**src/rtl/mips_mc_control.sv**
```systemverilog
// Main control FSM for the multicycle MIPS datapath.
// It sequences fetch, decode and execute, and it is the only source of the ALU operation code.
module mips_mc_control #(
    parameter bit ADDI_EN = 1'b1
) (
    input  logic       clk,
    input  logic       rstn,
    input  logic [5:0] opcode,
    input  logic [5:0] funct,
    input  logic       zero,
    output logic       pcen,
    output logic       iord,
    output logic       memread,
    output logic       memwrite,
    output logic       irwrite,
    output logic       regdst,
    output logic       memtoreg,
    output logic       regwrite,
    output logic       alusrca,
    output logic [1:0] alusrcb,
    output logic [1:0] pcsource,
    output logic [2:0] aluctl,
    output logic       illegal,
    output logic [3:0] state
);

    typedef enum logic [3:0] {
        S_FETCH    = 4'd0,
        S_DECODE   = 4'd1,
        S_MEMADR   = 4'd2,
        S_MEMRD    = 4'd3,
        S_MEMWB    = 4'd4,
        S_MEMWR    = 4'd5,
        S_EXEC     = 4'd6,
        S_RTYPEWB  = 4'd7,
        S_BRANCH   = 4'd8,
        S_JUMP     = 4'd9,
        S_ADDIEXEC = 4'd10,
        S_ADDIWB   = 4'd11
    } state_t;

    localparam logic [5:0] OP_RTYPE = 6'h00;
    localparam logic [5:0] OP_J     = 6'h02;
    localparam logic [5:0] OP_BEQ   = 6'h04;
    localparam logic [5:0] OP_ADDI  = 6'h08;
    localparam logic [5:0] OP_LW    = 6'h23;
    localparam logic [5:0] OP_SW    = 6'h2B;

    localparam logic [5:0] FN_ADD = 6'h20;
    localparam logic [5:0] FN_SUB = 6'h22;
    localparam logic [5:0] FN_AND = 6'h24;
    localparam logic [5:0] FN_OR  = 6'h25;

    localparam logic [2:0] ALU_AND = 3'b000;
    localparam logic [2:0] ALU_OR  = 3'b001;
    localparam logic [2:0] ALU_ADD = 3'b010;
    localparam logic [2:0] ALU_SUB = 3'b110;

    state_t state_q;
    state_t state_d;

    logic funct_ok;
    logic decode_ok;
    logic pcen_raw;
    logic memread_raw;
    logic memwrite_raw;
    logic irwrite_raw;
    logic regwrite_raw;

    always_ff @(posedge clk or negedge rstn) begin
        if (!rstn) begin
            state_q <= S_FETCH;
        end else begin
            state_q <= state_d;
        end
    end

    always_comb begin
        funct_ok = (funct == FN_ADD) || (funct == FN_SUB) ||
                   (funct == FN_AND) || (funct == FN_OR);
    end

    always_comb begin
        decode_ok = 1'b0;
        unique case (opcode)
            OP_LW, OP_SW:  decode_ok = 1'b1;
            OP_RTYPE:      decode_ok = funct_ok;
            OP_BEQ, OP_J:  decode_ok = 1'b1;
            OP_ADDI:       decode_ok = ADDI_EN;
            default:       decode_ok = 1'b0;
        endcase
    end

    always_comb begin
        state_d = S_FETCH;
        case (state_q)
            S_FETCH: state_d = S_DECODE;
            S_DECODE: begin
                if (decode_ok) begin
                    unique case (opcode)
                        OP_LW, OP_SW: state_d = S_MEMADR;
                        OP_RTYPE:     state_d = S_EXEC;
                        OP_BEQ:       state_d = S_BRANCH;
                        OP_J:         state_d = S_JUMP;
                        OP_ADDI:      state_d = S_ADDIEXEC;
                        default:      state_d = S_FETCH;
                    endcase
                end
            end
            S_MEMADR:   state_d = (opcode == OP_LW) ? S_MEMRD : S_MEMWR;
            S_MEMRD:    state_d = S_MEMWB;
            S_EXEC:     state_d = S_RTYPEWB;
            S_ADDIEXEC: state_d = S_ADDIWB;
            default:    state_d = S_FETCH;
        endcase
    end

    always_comb begin
        pcen_raw     = 1'b0;
        iord         = 1'b0;
        memread_raw  = 1'b0;
        memwrite_raw = 1'b0;
        irwrite_raw  = 1'b0;
        regdst       = 1'b0;
        memtoreg     = 1'b0;
        regwrite_raw = 1'b0;
        alusrca      = 1'b0;
        alusrcb      = 2'b00;
        pcsource     = 2'b00;
        aluctl       = ALU_ADD;
        illegal      = 1'b0;
        case (state_q)
            S_FETCH: begin
                memread_raw = 1'b1;
                irwrite_raw = 1'b1;
                alusrcb     = 2'b01;
                pcen_raw    = 1'b1;
            end
            S_DECODE: begin
                alusrcb = 2'b11;
                illegal = !decode_ok;
            end
            S_MEMADR: begin
                alusrca = 1'b1;
                alusrcb = 2'b10;
            end
            S_MEMRD: begin
                memread_raw = 1'b1;
                iord        = 1'b1;
            end
            S_MEMWB: begin
                regwrite_raw = 1'b1;
                memtoreg     = 1'b1;
            end
            S_MEMWR: begin
                memwrite_raw = 1'b1;
                iord         = 1'b1;
            end
            S_EXEC: begin
                alusrca = 1'b1;
                alusrcb = 2'b00;
                case (funct)
                    FN_SUB:  aluctl = ALU_SUB;
                    FN_AND:  aluctl = ALU_AND;
                    FN_OR:   aluctl = ALU_OR;
                    default: aluctl = ALU_ADD;
                endcase
            end
            S_RTYPEWB: begin
                regwrite_raw = 1'b1;
                regdst       = 1'b1;
            end
            S_BRANCH: begin
                alusrca  = 1'b1;
                alusrcb  = 2'b00;
                aluctl   = ALU_SUB;
                pcsource = 2'b01;
                pcen_raw = zero;
            end
            S_JUMP: begin
                pcsource = 2'b10;
                pcen_raw = 1'b1;
            end
            S_ADDIEXEC: begin
                alusrca = 1'b1;
                alusrcb = 2'b10;
            end
            S_ADDIWB: begin
                regwrite_raw = 1'b1;
            end
            default: begin
            end
        endcase
    end

    // Write strobes are masked directly by rstn so that nothing is written while reset is held.
    assign pcen     = pcen_raw     & rstn;
    assign memread  = memread_raw  & rstn;
    assign memwrite = memwrite_raw & rstn;
    assign irwrite  = irwrite_raw  & rstn;
    assign regwrite = regwrite_raw & rstn;
    assign state    = state_q;

endmodule
```
**config.mk**
```make
export PLATFORM = asap7
export DESIGN_NAME = mips_mc_control
export DESIGN_NICKNAME = d
export VERILOG_FILES = /design/src/rtl/mips_mc_control.sv
export SDC_FILE = /design/constraint.sdc
export NUM_CORES = 1
export LEC_CHECK = 0
export ABC_CLOCK_PERIOD_IN_PS = 160
export BUFFER_PORTS_ARGS = -buffer_cell BUFx2_ASAP7_75t_R
export CORE_MARGIN = 1.5
export CORE_UTILIZATION = 35
export CORNER = BC
export CTS_CLUSTER_SIZE = 25
export DETAILED_ROUTE_END_ITERATION = 12
export PLACE_DENSITY = 0.67
export SYNTH_ARGS = -nofsm -noshare
export SYNTH_HDL_FRONTEND = slang
export SYNTH_SLANG_ARGS = --single-unit
```
**constraint.sdc**
```tcl
# times in ps, capacitances in fF
create_clock -name clk -period 160 [get_ports clk]
set_input_delay 24 -clock clk [delete_from_list [all_inputs] [get_ports clk]]
set_output_delay 24 -clock clk [all_outputs]
set_load 3 [all_outputs]
```
# --- After elaboration in Yosys (flattened, before gate mapping) ---
# Cells that the tools add are included.
classes:
  n_eq_ne: 20
  muxes: 19
  bitwise_logic: 5
  reduce_logical: 14
ops:
  columns: ["operator", "count"]
  rows:
  - ["6-bit equality test (second input constant)", 6]
  - ["4-bit one-hot mux with 6 select lines", 1]
  - ["4-bit one-hot mux with 5 select lines", 1]
  - ["4-bit by 3-bit equality test with 1-bit output (second input constant)", 4]
  - ["4-bit equality test (second input constant)", 4]
  - ["2-bit OR reduction", 5]
  - ["1-bit 2-to-1 mux", 9]
  - ["3-bit one-hot mux with 3 select lines", 1]
  - ["4-bit by 2-bit equality test with 1-bit output (second input constant)", 2]
  - ["6-bit by 2-bit equality test with 1-bit output (second input constant)", 1]
  - ["6-bit by 3-bit equality test with 1-bit output (second input constant)", 1]
  - ["6-bit by 4-bit equality test with 1-bit output (second input constant)", 1]
  - ["6-bit logical NOT", 1]
  - ["2-bit one-hot mux with 3 select lines", 1]
  - ["3-bit one-hot mux with 2 select lines", 1]
  - ["1-bit bitwise AND", 5]
  - ["5-bit OR reduction", 1]
  - ["4-bit by 1-bit equality test with 1-bit output (second input constant)", 1]
  - ["4-bit logical NOT", 1]
  - ["4-bit 2-to-1 mux", 1]
  - ["1-bit one-hot mux with 2 select lines", 2]
  - ["2-bit one-hot mux with 2 select lines", 1]
  - ["4-bit OR reduction", 1]
  - ["1-bit logical OR", 3]
  - ["other kinds (3)", 3]
word_totals:
  regBits: 4
  out_inout_bits: 21

# --- Logic depth before layout (Yosys ltp) ---
# Gate-level depths: netlist of run 1.
depth:
  depth_word: 7
  mapped_depth: 5

# --- Worst setup path after synthesis of run 1 ---
# OpenSTA, ideal clock, no wires.
synth_path:
  path_kind: "reg2out"
  startpoint: "reg state_q[2], in the netlist state[2]"
  endpoint: "out aluctl[0]"
  arrival_ps: 151.5
  required_time_ps: 136.0
  path_slack_ps: -15.5
  stages_incl_launch_ff: 6
  path_buffers: 0
  cell_sequence: "DFFASRHQNx1 > INVx4 > NAND2x2 > OR4x1 > OR4x2 > NOR2x2"
synth_via:
  elab_chain_cells: 2
  word_cells_on_any_way: 3
  cone_classes: "eq/ne (2); mux (1)"
synth_lines:
  columns: ["element", "line", "source"]
  rows:
  - ["from (decl)", "59", "state_t state_q;"]
  - ["from (signal assigned)", "74", "state_q <= state_d;"]
  - ["4-bit equality test / 4-bit by 3-bit equality test with 1-bit output (equally long branches)", "132", "case (state_q)"]
  - ["3-bit one-hot mux with 2 select lines (*)", "132", null]
  - ["to (decl)", "22", "output logic [2:0] aluctl,"]
# Every way passes the cells marked *; elsewhere a longest branch is shown, timed or not.

# --- Final worst setup path of run 1 ---
# Same ends and word-level chain as after synthesis.

==> results_dict.tcl, run 1 <==
set metrics [dict create \
    num_vias 1028 \
    setup_slack_ps -35.6 \
    violations "negative setup slack" \
    dieHeight_microns 8.07 \
    cts_sinks 4 \
    rsz0062_at_grt "yes" \
    critical_path_required_ps 136 \
    crit_fanout 2 \
    place.gp.congestion 0.500 \
    leakagePower_nw 12.1 \
    drc 0 \
    core_area_sq_um 24.4 \
    seq_power_share_pct 11.9 \
    area_delta_synth_final_pct 79.6 \
    n_fill_cell 147 \
    ys_seq_elements 4 \
    nets 169 \
    wl_microns 282 \
    slew_headroom_pct 88.9 \
    initial_utilization_pct 36.8 \
    post-route-cell-area_sq_um 16.1 \
    timing.rr.start "state[1]" \
    critPathBufInv 2 \
    antennaDiodeCount 0 \
    ys_warn_count 1 \
    cts-buffers-inserted 3 \
    drive_above_1_share_pct 62.5 \
    clock_skew_ps 1.01 \
    hold_ws_ps 9.53 \
    path_cells "INVx4 > NAND2x2 > OR4x1 > OR4x2 > NOR2x2 > BUFx6f" \
    crit_family "simple AND/OR/NAND/NOR gates" \
    cp-start-kind "flop" \
    largest_reg_flops 4 \
    drv_cap 0 \
    critical-path-slowest-cell "DFFASRHQNx1" \
    path_class "reg -> out" \
    avgRoutedWirePerCell_microns 1.50 \
    syn_inst 86 \
    end_kind "output port" \
    io_pins 36 \
    dp_slack_ps -16.5 \
    cts_max_level 1 \
    power.internal_mw 0.196 \
    rows 18 \
    synth_sequential_area_ratio_pct 16.9 \
    port_buffers 35 \
    path_clk_slew_ps 7 \
    cts_tree "done" \
    worstSkewPairLatency_ps 25 \
    p_total_mw 0.336 \
    viasPerCell 5.47 \
    fin_crit_sh_pct 122 \
    hp-class "in -> async" \
    reg2reg_depth 7 \
    post-route-min-period_ps 196 \
    clock_path_buffers 2 \
    rrSetupSlack_ps 0.5 \
    grt_usage_pct 5.48 \
    cp.arrival_ps 172 \
    die_w_microns 8.07 \
    dr.pass1.iters 2 \
    die-area_sq_um 65.0 \
    hold_viol_final 0 \
    vdd_drop_max_mv 10.5 \
    status "complete, but fails checks" \
    grt_max_degree 12 \
    power_density_mw_per_mm2 20800 \
    cpPeakStageDelay_ps 49 \
    worstMarginPinSlew_ps 35.7 \
    ant_nets 0 \
    avgSynthCellArea_sq_um 0.104 \
    fin_cells 188 \
    first_global_vias 1038 \
    drt_iter0_markers 29 \
    p_sw_share_pct 41.8 \
    r2r_end "state[1]" \
    combPwrFrac_pct 76.3 \
    cts-root-buf "BUFx2" \
    clock_power_share_pct 11.8 \
    fin_setup_tns_ps -383 \
    synth_cell_types 29 \
    drv_slew 0 \
    syn_area_sq_um 8.98 \
    grt_pass1_wl_microns 466 \
    fin_util_pct 66.1 \
    gr-total-overflow 0 \
    fmax_mhz 5110 \
    dpl_cell_area_sq_um 14.4 \
    place_hpwl_microns 228 \
    finalSetupViolations 17 \
    dpl.cell_count 177 \
    power.switching_mw 0.140 \
]
[synth_stat cells]
master       count  area, sq um
AND2x2           4        0.350
AND3x1          11        0.962
AND4x1           5        0.510
AND4x2           1        0.117
AND5x1           1        0.117
AO21x1           3        0.262
AO32x1           3        0.350
AOI21x1          1        0.117
BUFx2            4        0.292
BUFx4f           1        0.117
DFFASRHQNx1      4         1.52
INVx1           11        0.481
INVx2            4        0.233
INVx4            1       0.0875
MAJx2            1        0.131
NAND2x1          4        0.350
NAND2x2          1        0.146
NOR2x1           4        0.350
NOR2x2           2        0.292
NOR3x1           2        0.321
OA211x2          3        0.350
OA21x2           2        0.204
OR2x2            2        0.175
OR3x1            4        0.350
OR4x1            2        0.204
OR4x2            1        0.117
OR5x1            1        0.117
TIEHIx1          1       0.0437
XOR2x2           2        0.321
[cell usage in the layout, fill, tap and decap left out]
master	count
TIEHIx1	4
INVx4	1
BUFx2	28
DFFASRHQNx1	4
BUFx3	28
OR3x1	3
AND2x4	1
OR5x1	1
OR2x2	2
NAND2x1	2
OA211x2	3
AND5x1	1
BUFx6f	10
INVx1	11
NOR3x1	2
AND3x1	11
OR4x2	1
NAND2x2	3
MAJx2	1
BUFx4f	2
AND4x1	5
AND4x2	1
OA21x2	2
AND2x2	3
AO21x1	3
XOR2x2	2
INVx2	4
NOR2x2	2
OR4x1	2
AO32x1	3
NOR2x1	4
OR3x2	1
AOI21x1	1
[logic make-up (layout without fill, tap and decap cells)]
kind of cell / count (synthesis) / after routing / share of synthesized area [%]
compound gates: 12 / 12 / 14.3
other cells: 1 / 4 / 0.487
buf+inv: 21 / 84 / 13.5
simple gates: 45 / 45 / 49.8
fa+ha+maj: 1 / 1 / 1.46
xor+xnor: 2 / 2 / 3.57
flops: 4 / 4 / 16.9
[power groups by stage]
stage                     Sequential [mW]  Clock (mW)  Combinational, mW
after floorplan                    0.0383           0              0.117
after global placement             0.0401           0              0.205
after detailed placement           0.0403           0              0.206
after CTS                          0.0404      0.0399              0.255
after global routing               0.0405      0.0418              0.267
final                              0.0402      0.0395              0.257
[layer usage]
layer / global-route usage, % / wire [microns]
M7: 0 / 0
M6: 0 / 0
M5: 3.09 / 17
M4: 1.43 / 17
M3: 11.7 / 145
M2: 10.3 / 101
[how the worst max path moves through the flow]
stage,slack [ps],end,cells past startpoint,startpoint
final,-36,aluctl[0],6,state[2]
after floorplan,-12,aluctl[0],5,state[2]
after CTS,-36,aluctl[0],6,state[2]
after detailed placement,-17,aluctl[2],6,state[2]
after global placement,-15,aluctl[2],6,state[2]
after global routing,-41,aluctl[0],6,state[2]
[final cells by class]
| class | count | area, sq um | share of cell area (%) |
|---|---|---|---|
| sequential | 4 | 1.52 | 9.40 |
| multi-input combinational | 60 | 6.40 | 39.7 |
| inverter | 16 | 0.802 | 4.97 |
| tap | 36 | 1.05 | 6.51 |
| clock buffer | 3 | 0.219 | 1.36 |
| timing repair buffer | 65 | 5.96 | 37.0 |
| tie | 4 | 0.175 | 1.08 |
[repair_timing]
item                                    in CTS  in global routing
cloned                                       1                  0
setup buffers                                6                  1
pin swaps                                   15                  8
hold buffers                                 1                  0
endpoints found under the hold margin        4                  0
resized for setup                           24                  5
endpoints found under the setup margin      19                 21
Note: power is estimated with default switching activity, not from simulation.
==> run 2: changes to the inputs <==
Settings changed: GPL_TIMING_DRIVEN set to 1, MAX_ROUTING_LAYER set to M5.
==> run 2 against run 1 <==
Against the previous run: the run still ends with negative setup slack unresolved; final cell count unchanged; critical path depth unchanged; sequential power barely moved; maximum frequency is 0.17% lower; largest cell class unchanged.
==> results_dict.tcl, run 2 (same netlist as run 1, synthesis figures left out) <==
set metrics [dict create \
    status "complete, but fails checks" \
    violations "negative setup slack" \
    grt_pass1_wl_microns 459 \
    drv_slew 0 \
    worstSkewPairLatency_ps 25 \
    timing.rr.start "state[1]" \
    port_buffers 35 \
    largest_reg_flops 4 \
    ant_nets 0 \
    rsz0062_at_grt "yes" \
    dp_slack_ps -16.7 \
    drive_above_1_share_pct 63.2 \
    antennaDiodeCount 0 \
    clock_skew_ps 1.09 \
    grt_usage_pct 7.04 \
    fin_cells 188 \
    drv_cap 0 \
    p_sw_share_pct 42.4 \
    place_hpwl_microns 227 \
    cp-start-kind "flop" \
    dr.pass1.iters 2 \
    setup_slack_ps -35.9 \
    drc 0 \
    crit_fanout 2 \
    clock_power_share_pct 12.1 \
    avgRoutedWirePerCell_microns 1.49 \
    n_fill_cell 146 \
    cts_max_level 1 \
    slew_headroom_pct 86.2 \
    cp.arrival_ps 172 \
    final_common_cell "BUFx3" \
    cts_tree "done" \
    rrSetupSlack_ps -2 \
    fmax_mhz 5100 \
    worstMarginPinSlew_ps 44.1 \
    io_pins 36 \
    route.layer.m2.wl_microns 103 \
    gr-total-overflow 0 \
    power_density_mw_per_mm2 20100 \
    leakagePower_nw 12.5 \
    end_kind "output port" \
    seq_power_share_pct 12.2 \
    area_delta_synth_final_pct 81.3 \
    viasPerCell 5.47 \
    rows 18 \
    cts-root-buf "BUFx2" \
    startpoint "state[2]" \
    grt_max_degree 12 \
    dieHeight_microns 8.07 \
    combPwrFrac_pct 75.7 \
    cts-buffers-inserted 3 \
    hp-class "in -> async" \
    initial_utilization_pct 36.8 \
    dpl.cell_count 177 \
    drt_iter0_markers 8 \
    layout_common_cells "BUFx3 (28), BUFx2 (26), BUFx6f (12)" \
    hold_viol_final 0 \
    m3_length_microns 140 \
    power.switching_mw 0.139 \
    m4WireLength_microns 17 \
    nets 169 \
    clock_path_buffers 2 \
    path_clk_slew_ps 7 \
    vdd_drop_max_mv 9.23 \
    fin_crit_sh_pct 122 \
    wl_microns 281 \
    r2r_end "state[2]" \
    core_area_sq_um 24.4 \
    post-route-min-period_ps 196 \
    endpoint "aluctl[0]" \
    critical_path_required_ps 136 \
    die_w_microns 8.07 \
    die-area_sq_um 65.0 \
    path_class "reg -> out" \
    cts_sinks 4 \
    finalSetupViolations 21 \
    power.internal_mw 0.189 \
    first_global_vias 1000 \
    reg2reg_depth 6 \
    place.gp.congestion 0.519 \
    fin_util_pct 66.7 \
    num_vias 1028 \
]
run 2: area by class of cell:
| type | count | area (sq um) | share of cell area (%) |
|---|---|---|---|
| tie | 4 | 0.175 | 1.07 |
| inverter | 16 | 0.816 | 5.01 |
| sequential | 4 | 1.52 | 9.31 |
| timing repair buffer | 65 | 6.11 | 37.5 |
| tap | 36 | 1.05 | 6.45 |
| clock buffer | 3 | 0.219 | 1.34 |
| multi-input combinational | 60 | 6.40 | 39.3 |
run 2: critical path: stages, from the launching register on:
cell and delay, ps:
DFFASRHQNx1 49, INVx4 10, NAND2x2 7, OR4x1 25
OR4x2 33, NOR2x2 9, BUFx6f 13
run 2: worst min path at each step:
stage | start | slack (ps) | to
floorplan | rstn | 7 | state[0]
global placement | rstn | 29 | state[3]
detailed placement | rstn | 29 | state[3]
CTS | rstn | 9 | state[3]
global route | rstn | 9 | state[2]
finish | rstn | 10 | state[2]
run 2: repair_timing:
action,4_1_cts,5_1_grt
cloned,1,0
endpoints found under the setup margin,18,20
hold buffers,1,0
pin swaps,13,9
setup buffers,4,2
hold endpoints to repair,4,0
gates resized for setup,27,7
run 2: routing by layer:
layer,track usage [%],up-vias,part of all wire [%]
M1,-,427,-
M2,10.8,522,37
M3,11.1,58,50
M4,1.12,21,6.0
M5,3.28,0,6.8
M6,-,0,0
M7,-,-,0
run 2: metrics by stage:
step           hold WS (ps)  setup TNS [ps]  cell area, sq um  power [mW]
2_1_floorplan          7.10           -23.5              9.11       0.156
3_3_place_gp           29.3           -51.9              14.4       0.245
3_5_place_dp           29.3           -58.1              14.4       0.246
4_1_cts                9.04            -420              15.9       0.325
5_1_grt                8.86            -512              16.3       0.341
6_report               9.69            -423              16.3       0.328
run 2: power groups by stage:
stage,registers [mW],logic (mW),clock network (mW)
after floorplan,0.0383,0.117,0
after global placement,0.0401,0.205,0
after detailed placement,0.0402,0.205,0
after CTS,0.0403,0.244,0.0399
after global routing,0.0405,0.258,0.0418
final,0.0401,0.248,0.0396
==> run 3: changes to the inputs <==
Settings changed: BUFFER_PORTS_ARGS -buffer_cell BUFx2_ASAP7_75t_R to not set, DONT_BUFFER_PORTS set to 1, PLACE_DENSITY 0.67 to not set.
==> run 3 against run 2 <==
Against the previous run: the run still ends with negative setup slack unresolved; maximum frequency rose by 0.48%; worst setup slack improved by 0.94 ps; critical path depth fell by 1; first-iteration DRC count fell by 50%; clock power fell by 2%; wire length fell by 6.0%; global-route usage fell by 1.1 points; via count fell by 15%; cell area fell by 15%; count of clock-buffer cells in the layout did not move; sequential power fell by 3%; critical path type unchanged; largest cell class unchanged.
==> results_dict.tcl, run 3 (same netlist as run 1, synthesis figures left out) <==
set metrics [dict create \
    grt_pass1_wl_microns 372 \
    cp.arrival_ps 171 \
    r2r_end "state[1]" \
    rows 18 \
    dr.pass1.iters 2 \
    min_path_cells 1 \
    status "complete, but fails checks" \
    first_global_vias 810 \
    drt_iter0_markers 4 \
    port_buffers 0 \
    drv_cap 0 \
    antennaDiodeCount 0 \
    cts_tree "done" \
    hold_viol_final 0 \
    largest_reg_flops 4 \
    dieHeight_microns 8.07 \
    drv_slew 0 \
    rsz0062_at_grt "yes" \
    drive_above_1_share_pct 58.2 \
    critical_path_required_ps 136 \
    io_pins 36 \
    reg2reg_depth 6 \
    layout_common_cells "BUFx6f (11), INVx1 (10), BUFx3 (9)" \
    cts-buffers-inserted 3 \
    grt_usage_pct 5.89 \
    avgRoutedWirePerCell_microns 1.81 \
    post-route-min-period_ps 195 \
    gr-total-overflow 0 \
    final_common_cell "BUFx6f" \
    crit_fanout 2 \
    path_class "reg -> out" \
    place_hpwl_microns 201 \
    fin_setup_tns_ps -262 \
    slew_headroom_pct 89.8 \
    setup_slack_ps -35.0 \
    power_density_mw_per_mm2 21200 \
    grt_max_degree 16 \
    worstMarginPinSlew_ps 32.7 \
    fmax_mhz 5130 \
    num_vias 874 \
    viasPerCell 5.99 \
    cts_sinks 4 \
    wl_microns 264 \
    p_total_mw 0.292 \
    cp-start-kind "flop" \
    worstSkewPairLatency_ps 25 \
    die-area_sq_um 65.0 \
    area_delta_synth_final_pct 53.6 \
    cts-root-buf "BUFx2" \
    timing.rr.start "state[3]" \
    vdd_drop_max_mv 12.7 \
    fin_crit_sh_pct 122 \
    initial_utilization_pct 36.8 \
    rrSetupSlack_ps 7 \
    nets 127 \
    leakagePower_nw 10.7 \
    fin_cells 146 \
    end_kind "output port" \
    clock_path_buffers 2 \
    drc 0 \
    die_w_microns 8.07 \
    hp-start "opcode[1]" \
    ant_nets 0 \
    clock_skew_ps 0.710 \
    core_area_sq_um 24.4 \
    min_to "state[0]" \
    fin_util_pct 56.5 \
    finalSetupViolations 16 \
    cts_max_level 1 \
    dpl.cell_count 133 \
    place.gp.congestion 0.541 \
    violations "negative setup slack" \
    path_clk_slew_ps 7 \
    hp-class "in -> reg" \
]
run 3: layer usage:
metal	vias up	global-route usage [%]	wire length, microns
M6	0	-	0
M4	25	1.67	28
M5	0	4.03	31
M1	343	-	-
M2	437	9.31	90
M7	-	-	0
M3	69	7.55	114
run 3: layout make-up:
type	instances	area (sq um)
Clock buffer	3	0.219
Fill cell	141	10.6
Inverter	16	0.816
Timing Repair Buffer	23	2.61
Sequential cell	4	1.52
Multi-Input combinational cell	60	7.41
Tap cell	36	1.05
Tie cell	4	0.175
run 3: power by group:
part           internal, mW  total, mW  switching (mW)
registers            0.0332     0.0387         0.00548
logic                 0.103      0.214           0.111
clock network        0.0246     0.0390          0.0144
total                 0.161      0.292           0.131
run 3: how the worst max path moves through the flow:
stage	startpoint	end	slack, ps	cells past startpoint
after global placement	state[2]	aluctl[1]	-7	5
after detailed placement	state[2]	aluctl[1]	-7	5
final	state[2]	aluctl[1]	-35	5
after global routing	state[2]	aluctl[1]	-39	5
after floorplan	state[2]	aluctl[0]	-12	5
after CTS	state[2]	aluctl[1]	-35	5
run 3: what timing repair did:
action / CTS / global route
pin swaps: 2 / 12
gates cloned: 0 / 1
resized for setup: 5 / 24
hold buffers: 2 / 0
setup buffers: 2 / 5
setup endpoints to repair: 15 / 18
endpoints found under the hold margin: 4 / 0
run 3: worst max-delay path, cell delays in order, from the launching register on:
cell	delay [ps]
DFFASRHQNx1	50
INVx4	10
NAND2x2	7
OR4x1	27
OR4x2	36
BUFx6f	16
run 3: through the flow:
stage          setup WS (ps)  cell area (sq um)  hold WS, ps
6_report               -35.0               13.8         3.45
5_1_grt                -39.5               13.8         3.43
4_1_cts                -34.7               12.0         3.51
3_5_place_dp           -7.43               11.2         7.38
3_3_place_gp           -6.53               11.2         7.52
2_1_floorplan          -12.4               9.11         7.10
